--- config.mk ---
export PLATFORM = ihp-sg13g2
export DESIGN_NAME = decode_stage
export DESIGN_NICKNAME = d
export VERILOG_FILES = /design/src/rtl/decode_stage.sv
export SDC_FILE = /design/constraint.sdc
export NUM_CORES = 2
export LEC_CHECK = 0
export ABC_AREA = 1
export BUFFER_PORTS_ARGS = -buffer_cell sg13g2_buf_1
export CORE_MARGIN = 20
export CORE_UTILIZATION = 40
export CTS_BUF_LIST = sg13g2_buf_16
export DETAILED_ROUTE_END_ITERATION = 12
export PLACE_DENSITY = 0.58
export RECOVER_POWER = 100
export SETUP_SLACK_MARGIN = 0.3
export SKIP_CTS_REPAIR_TIMING = 1
export SLEW_MARGIN = 10
export SYNTH_ARGS = -nofsm -noshare
export SYNTH_HDL_FRONTEND = slang
export SYNTH_SLANG_ARGS = --single-unit
--- constraint.sdc ---
create_clock -name clk -period 1.2 [get_ports clk]
set_input_delay 0.18 -clock clk [delete_from_list [all_inputs] [get_ports clk]]
set_output_delay 0.18 -clock clk [all_outputs]
set_load 0.1 [all_outputs]
--- src/rtl/decode_stage.sv ---
// RV32I decode stage: IF/ID register, 32x32 register file, immediate/control decode, ID/EX register.
// Optional macro REGFILE_BYPASS_EN makes the read ports write-through for same-cycle writeback.
module decode_stage #(
  parameter int          DATA_WIDTH = 32,
  parameter logic [31:0] NOP_INSTR  = 32'h00000013
) (
  input  logic                  clk,
  input  logic                  rst,
  input  logic                  StallD,
  input  logic                  FlushD,
  input  logic                  FlushE,
  input  logic [31:0]           instrF,
  input  logic [DATA_WIDTH-1:0] PCF,
  input  logic [DATA_WIDTH-1:0] PCPlus4F,
  input  logic                  RegWriteW,
  input  logic [4:0]            RdW,
  input  logic [DATA_WIDTH-1:0] ResultW,
  output logic [4:0]            Rs1D,
  output logic [4:0]            Rs2D,
  output logic [DATA_WIDTH-1:0] RD1E,
  output logic [DATA_WIDTH-1:0] RD2E,
  output logic [DATA_WIDTH-1:0] ImmExtE,
  output logic [DATA_WIDTH-1:0] PCE,
  output logic [DATA_WIDTH-1:0] PCPlus4E,
  output logic [4:0]            Rs1E,
  output logic [4:0]            Rs2E,
  output logic [4:0]            RdE,
  output logic                  RegWriteE,
  output logic                  MemWriteE,
  output logic                  JumpE,
  output logic                  BranchE,
  output logic                  ALUSrcE,
  output logic                  JALRinstrE,
  output logic [1:0]            ResultSrcE,
  output logic [3:0]            ALUControlE,
  output logic [2:0]            Funct3E
);

  localparam logic [3:0] ALU_ADD  = 4'd0, ALU_SUB = 4'd1, ALU_AND = 4'd2, ALU_OR  = 4'd3;
  localparam logic [3:0] ALU_XOR  = 4'd4, ALU_SLT = 4'd5, ALU_SLL = 4'd6, ALU_SRL = 4'd7;
  localparam logic [3:0] ALU_SRA  = 4'd8, ALU_SLTU = 4'd9, ALU_PASSB = 4'd10;

  typedef struct packed {
    logic [DATA_WIDTH-1:0] rd1, rd2, imm, pc, pc4;
    logic [4:0]            rs1, rs2, rd;
    logic                  regwrite, memwrite, jump, branch, alusrc, jalr;
    logic [1:0]            resultsrc;
    logic [3:0]            aluctl;
    logic [2:0]            funct3;
  } idex_t;

  function automatic logic [3:0] alu_op(input logic [2:0] f3, input logic alt);
    case (f3)
      3'b000:  alu_op = alt ? ALU_SUB : ALU_ADD;
      3'b001:  alu_op = ALU_SLL;
      3'b010:  alu_op = ALU_SLT;
      3'b011:  alu_op = ALU_SLTU;
      3'b100:  alu_op = ALU_XOR;
      3'b101:  alu_op = alt ? ALU_SRA : ALU_SRL;
      3'b110:  alu_op = ALU_OR;
      default: alu_op = ALU_AND;
    endcase
  endfunction

  logic [31:0]           instrD_q;
  logic [DATA_WIDTH-1:0] pcD_q, pc4D_q;
  logic [DATA_WIDTH-1:0] rf_q [31:1];
  logic [DATA_WIDTH-1:0] rd1_d, rd2_d;
  idex_t                 idex_d, idex_q;

  // IF/ID boundary: a flush also clears the PCs so a NOP never carries a stale PC.
  always_ff @(posedge clk) begin
    if (rst || FlushD) begin
      instrD_q <= NOP_INSTR;
      pcD_q    <= '0;
      pc4D_q   <= '0;
    end else if (!StallD) begin
      instrD_q <= instrF;
      pcD_q    <= PCF;
      pc4D_q   <= PCPlus4F;
    end
  end

  assign Rs1D = instrD_q[19:15];
  assign Rs2D = instrD_q[24:20];

  always_ff @(posedge clk) begin
    if (rst) begin
      for (int i = 1; i < 32; i++) rf_q[i] <= '0;
    end else if (RegWriteW && (RdW != 5'd0)) begin
      rf_q[RdW] <= ResultW;
    end
  end

  always_comb begin
    rd1_d = (Rs1D == 5'd0) ? '0 : rf_q[Rs1D];
    rd2_d = (Rs2D == 5'd0) ? '0 : rf_q[Rs2D];
`ifdef REGFILE_BYPASS_EN
    if (RegWriteW && (RdW != 5'd0) && (RdW == Rs1D)) rd1_d = ResultW;
    if (RegWriteW && (RdW != 5'd0) && (RdW == Rs2D)) rd2_d = ResultW;
`else
`endif
  end

  always_comb begin
    idex_d        = '0;
    idex_d.rd1    = rd1_d;
    idex_d.rd2    = rd2_d;
    idex_d.pc     = pcD_q;
    idex_d.pc4    = pc4D_q;
    idex_d.rs1    = Rs1D;
    idex_d.rs2    = Rs2D;
    idex_d.rd     = instrD_q[11:7];
    idex_d.funct3 = instrD_q[14:12];
    case (instrD_q[6:0])
      7'b0110011: begin
        idex_d.regwrite = 1'b1;
        idex_d.aluctl   = alu_op(instrD_q[14:12], instrD_q[30]);
      end
      7'b0010011: begin
        // Only srai honours bit 30; addi with imm[10]=1 stays an add.
        idex_d.regwrite = 1'b1;
        idex_d.alusrc   = 1'b1;
        idex_d.aluctl   = alu_op(instrD_q[14:12], instrD_q[30] && (instrD_q[14:12] == 3'b101));
        idex_d.imm      = DATA_WIDTH'($signed(instrD_q[31:20]));
      end
      7'b0000011: begin
        idex_d.regwrite  = 1'b1;
        idex_d.alusrc    = 1'b1;
        idex_d.resultsrc = 2'b01;
        idex_d.imm       = DATA_WIDTH'($signed(instrD_q[31:20]));
      end
      7'b0100011: begin
        idex_d.memwrite = 1'b1;
        idex_d.alusrc   = 1'b1;
        idex_d.imm      = DATA_WIDTH'($signed({instrD_q[31:25], instrD_q[11:7]}));
      end
      7'b1100011: begin
        idex_d.branch = 1'b1;
        idex_d.aluctl = ALU_SUB;
        idex_d.imm    = DATA_WIDTH'($signed({instrD_q[31], instrD_q[7], instrD_q[30:25],
                                              instrD_q[11:8], 1'b0}));
      end
      7'b1101111: begin
        idex_d.regwrite  = 1'b1;
        idex_d.jump      = 1'b1;
        idex_d.resultsrc = 2'b10;
        idex_d.imm       = DATA_WIDTH'($signed({instrD_q[31], instrD_q[19:12], instrD_q[20],
                                               instrD_q[30:21], 1'b0}));
      end
      7'b1100111: begin
        idex_d.regwrite  = 1'b1;
        idex_d.jump      = 1'b1;
        idex_d.jalr      = 1'b1;
        idex_d.resultsrc = 2'b10;
        idex_d.alusrc    = 1'b1;
        idex_d.imm       = DATA_WIDTH'($signed(instrD_q[31:20]));
      end
      7'b0110111: begin
        idex_d.regwrite = 1'b1;
        idex_d.alusrc   = 1'b1;
        idex_d.aluctl   = ALU_PASSB;
        idex_d.imm      = DATA_WIDTH'($signed({instrD_q[31:12], 12'b0}));
      end
      7'b0010111: begin
        idex_d.regwrite = 1'b1;
        idex_d.alusrc   = 1'b1;
        idex_d.imm      = DATA_WIDTH'($signed({instrD_q[31:12], 12'b0}));
      end
      default: ;
    endcase
  end

  // ID/EX boundary: stall does not hold this register; the hazard unit pairs it with FlushE.
  always_ff @(posedge clk) begin
    if (rst || FlushE) idex_q <= '0;
    else               idex_q <= idex_d;
  end

  assign RD1E        = idex_q.rd1;
  assign RD2E        = idex_q.rd2;
  assign ImmExtE     = idex_q.imm;
  assign PCE         = idex_q.pc;
  assign PCPlus4E    = idex_q.pc4;
  assign Rs1E        = idex_q.rs1;
  assign Rs2E        = idex_q.rs2;
  assign RdE         = idex_q.rd;
  assign RegWriteE   = idex_q.regwrite;
  assign MemWriteE   = idex_q.memwrite;
  assign JumpE       = idex_q.jump;
  assign BranchE     = idex_q.branch;
  assign ALUSrcE     = idex_q.alusrc;
  assign JALRinstrE  = idex_q.jalr;
  assign ResultSrcE  = idex_q.resultsrc;
  assign ALUControlE = idex_q.aluctl;
  assign Funct3E     = idex_q.funct3;

endmodule

* Yosys cells after proc, flatten, opt, wreduce, memory -nomap -nowiden *
Memories as Yosys holds them, arrays and structs flattened. A register that Yosys moved wholly into a read port is not among the register bits.
Index checks and enable logic that the tools add are counted.

storage, ports and cells
  memories = 1
  register bits after elaboration = 222
  RAM bits = 992
  logic and storage cells = 73
  input port bits = 139

operators by class
  reductions and logical operators = 16
  equal/unequal tests = 15
  mux-type cells = 23

memory list
  name  depth  bits a word  read ports  clocked after Yosys merged registers in  write ports  RTL line  RTL
  rf_q  31     32           2           2                                        31           67        logic [DATA_WIDTH-1:0] rf_q [31:1];

operator list
  operator                                                                count
  32-bit case mux with 5 select lines                                     1
  4-bit case mux with 7 select lines                                      2
  32-bit 2-to-1 mux                                                       1
  32-bit OR reduction                                                     1
  7-bit by 6-bit equality test with 1-bit output (second input constant)  3
  7-bit equality test (second input constant)                             3
  4-bit case mux with 4 select lines                                      1
  7-bit by 5-bit equality test with 1-bit output (second input constant)  2
  1-bit 2-to-1 mux                                                        14
  5-bit zero test                                                         2
  3-bit equality test (second input constant)                             3
  4-bit 2-to-1 mux                                                        2
  2-bit OR reduction                                                      4
  7-bit by 2-bit equality test with 1-bit output (second input constant)  1
  7-bit OR reduction                                                      1
  3-bit by 2-bit equality test with 1-bit output (second input constant)  2
  6-bit OR reduction                                                      1
  5-bit 2-to-1 mux                                                        1
  5-bit nonzero test                                                      1
  2-bit case mux with 2 select lines                                      1
  3-bit by 1-bit equality test with 1-bit output (second input constant)  1
  3-bit zero test                                                         1
  3-bit OR reduction                                                      1
  1-bit logical AND                                                       2
  1-bit logical OR                                                        2

* Logic depth before layout (Yosys ltp) *
  depth after elaboration = 7
  depth in mapped cells = 14
  gate-level depth less buffers = 12

* Worst setup path after synthesis *
Ideal clock, no wire load.

  kind = input -> register
  start point = in RdW[1]
  end point = mem rf_q[2][25]
  setup slack = 0.019 ns
  stages = 11
  required time = 1.074 ns
  path buffers = 4
  library setup time = 0.126 ns
  arrival = 1.055 ns
  path through = buf_2 nor2_1 buf_4 inv_2 nand4_1 nor2_2 nor2_2 buf_8 buf_16 nand2_2 o21ai_1

RTL lines
  item                RTL line  RTL
  start: declaration  16        input logic [4:0] RdW,
  end: declaration    67

* Worst setup path in the final report *
  start point = in rst
  end point = reg idex_q (netlist bit PCPlus4E[13])

between the ends
  word-level cells in the longest chain between the ends = 1

ends and longest elaborated chain
  item                    RTL line  RTL
  start: declaration      8         input logic rst,
  1-bit logical OR        176       if (rst || FlushE) idex_q <= '0;
  end signal: assignment  177       else idex_q <= idex_d;
  end: declaration        69        idex_t idex_d, idex_q;

Every way passes these cells.
A chain may end at the register's enable or synchronous reset.

==> metrics.cfg <==
[timing]
fin_crit_sh=1.27
finalHoldViolations=0
max_clock_freq_mhz=655
hold-worst-slack_ns=0.0579
finalClockSkew_ns=0.0159
setup_slack_ns=-0.328
slew_violations=0
setup_viol=830
drv_fanout=1
relSlewSlack=0.849
rsz0062_at_grt=true
period_minus_slack_ns=1.53
tightest_slew_ns=0.379

[logic_synthesis]
yosysTopAreaCell=dfrbpq_1
yosysUniqueCellTypes=32
yosys-top-cells-area=dfrbpq_1, o21ai_1, nand2_1
post-synth-top-count-cell=o21ai_1
synth_ff_type=dfrbpq_1
avgSynthCellArea_um2=15.2
synth.cell_area_um2=120000
synth_common_cells=o21ai_1, nand2_1, dfrbpq_1
ys_warn_count=2
syn_inst=7898
ys_seq_area_frac=0.520
synth_top_area_share=0.520
ys_seq_elements=1278

[placement]
place_hpwl_um=335000
place_ws_ns=-1.01
place_congestion=0.560
portBuffers=338
dp.cells=10437

[route]
vias_per_cell=6.44
finalWirelength_um=439000
avgRoutedWirePerCell_um=40.3
route.detailed.drc=0
drt_iter0_markers=6156
num_vias=70109
detail-route-antenna-nets=0
dr.pass1.iters=8

[clock_network]
clock_latency_ns=0.45
htree_num_levels=5
clockRootBuffer=buf_16
clock_sinks=1278
cts_max_path_buffers=4
numCtsBuffers=209
cts_tree=done
cts.reportedPaths.clkPinSlew_ns=0.03

[floorplanning]
nWellTaps=0
io_pins=339
die_x_um=589
start_util=0.404
dieArea_um2=346000
rows=144
dieHeight_um=589
core_um2=298000

[outcome]
violations=max-fanout violations, negative setup slack
outcome=complete, but fails checks

[grt]
antenna_found_initial=1
grt_max_degree=17
track_usage=0.153
first_global_vias=65456
grt_pass1_wl_um=582000
overflow=0

[critical_path]
arrival_ns=1.85
critPathCaptureType=flip-flop
worstPathMaxFanout=8
required_ns=1.52
critPathLaunchType=input port
crit_type=in2reg

[cells_and_area]
nFillCells=15820
stdcell_count=10888
nets=11027
drive_gt1_frac=0.251
area_delta_synth_final_pct=43.7

[power_and_ir_drop]
p_per_area_nw_per_um2=622
leakage_nw=9240
ir_drop_uv=22300

[flow_run]
drv_cap=0

[worst_hold_path]
min_path_type=in2reg

## power by group
part | switching (W) | total, W | internal (W)
logic | 0.00563 | 0.00972 | 0.00409
registers | 0.000231 | 0.0585 | 0.0583
clock network | 0.0139 | 0.0393 | 0.0254
total | 0.0198 | 0.108 | 0.0878
## sequential cells by signal (all words and copies together) (netlist names), 2 cells and up
signal	cells
ImmExtE	32
instrD_q	32
ALUControlE	4
RD1E	32
rf_q	992
Funct3E	3
Rs1E	5
pc4D_q	32
PCE	32
ResultSrcE	2
pcD_q	32
PCPlus4E	32
RdE	5
Rs2E	5
RD2E	32
## metrics by stage
stage / setup TNS [ns] / total power (W) / utilization / instance area [µm²]
2_1_floorplan: 0 / 0.0634 / - / 139000
3_3_place_gp: -222.98 / 0.0671 / 0.516 / 154000
3_5_place_dp: -236.96 / 0.0671 / 0.516 / 154000
4_1_cts: -51.92 / 0.106 / 0.548 / 163000
5_1_grt: -76.45 / 0.109 / 0.580 / 173000
6_report: -75.25 / 0.108 / 0.580 / 173000
## path summary, 6_finish.rpt
kind         cells past startpoint                       from                   endpoint  slack [ns]
max reg2reg                     15  instrD_q[17]$_SDFFE_PP0N_        RD1E[28]$_SDFF_PP0_       -0.32
min reg2reg                      1     pc4D_q[5]$_SDFFE_PP0N_     PCPlus4E[5]$_SDFF_PP0_        0.27
min                              4                 ResultW[9]  rf_q[26][9]$_SDFFCE_PN0P_        0.06
max                             11                        rst    PCPlus4E[13]$_SDFF_PP0_       -0.33
## layout make-up
| cell class | count | area (µm²) | share of cell area |
|---|---|---|---|
| sequential | 1278 | 62900 | 0.363 |
| multi-input combinational | 5309 | 50200 | 0.290 |
| timing repair buffer | 2296 | 38200 | 0.221 |
| clock buffer | 209 | 9480 | 0.0548 |
| tie | 1278 | 9280 | 0.0536 |
| inverter | 516 | 2990 | 0.0173 |
| clock inverter | 1 | 7.26 | 0.0000419 |
| antenna | 1 | 5.44 | 0.0000315 |
## layout by cell type (no fill, tap or decap), types with 3 or more instances in the layout
| master | count |
|---|---|
| dlygate4sd3_1 | 104 |
| nor4_2 | 8 |
| buf_8 | 474 |
| and2_1 | 4 |
| o21ai_1 | 1674 |
| inv_1 | 487 |
| nand2_1 | 791 |
| nand3_1 | 169 |
| a22oi_1 | 349 |
| dfrbpq_2 | 137 |
| a21o_1 | 60 |
| buf_4 | 349 |
| or2_1 | 5 |
| buf_1 | 766 |
| buf_16 | 464 |
| nor2b_2 | 36 |
| nor3_2 | 56 |
| nand3b_1 | 3 |
| inv_4 | 9 |
| tiehi | 1278 |
| nand2b_1 | 263 |
| nand2_2 | 623 |
| dfrbpq_1 | 1141 |
| nor2b_1 | 93 |
| nand4_1 | 25 |
| a21oi_1 | 712 |
| mux2_1 | 6 |
| buf_2 | 347 |
| inv_2 | 15 |
| nor2_2 | 58 |
| inv_8 | 4 |
| nor3_1 | 50 |
| nor2_1 | 157 |
| a21oi_2 | 150 |
| a221oi_1 | 11 |
## routing by layer
layer | wire length [µm] | track usage
Metal3 | 209000 | 0.270
Metal5 | 2000 | 0.000467
Metal4 | 35500 | 0.0113
Metal2 | 193000 | 0.334
## worst max-delay path, stage by stage
cell and delay [ns]:
buf_1 0.05, buf_1 0.13, buf_1 0.21, nor2_1 0.11, inv_1 0.13, buf_2 0.15
buf_1 0.18, buf_1 0.25, buf_2 0.19, buf_1 0.18, nor2b_1 0.08
## cells by family (layout without fill, tap and decap cells)
kind of cell              after synthesis  in the layout  share of synthesized area
xor gates and xnor gates                1              1                   0.000121
other                                   1           1279                  0.0000603
buffers and inverters                1310           3022                     0.0925
and+or+nand+nor                      2345           2345                      0.156
muxes                                   6              6                   0.000904
AOI/OAI and AO/OA                    2957           2957                      0.230
DFF                                  1278           1278                      0.520
(Power assumes the default switching activity.)
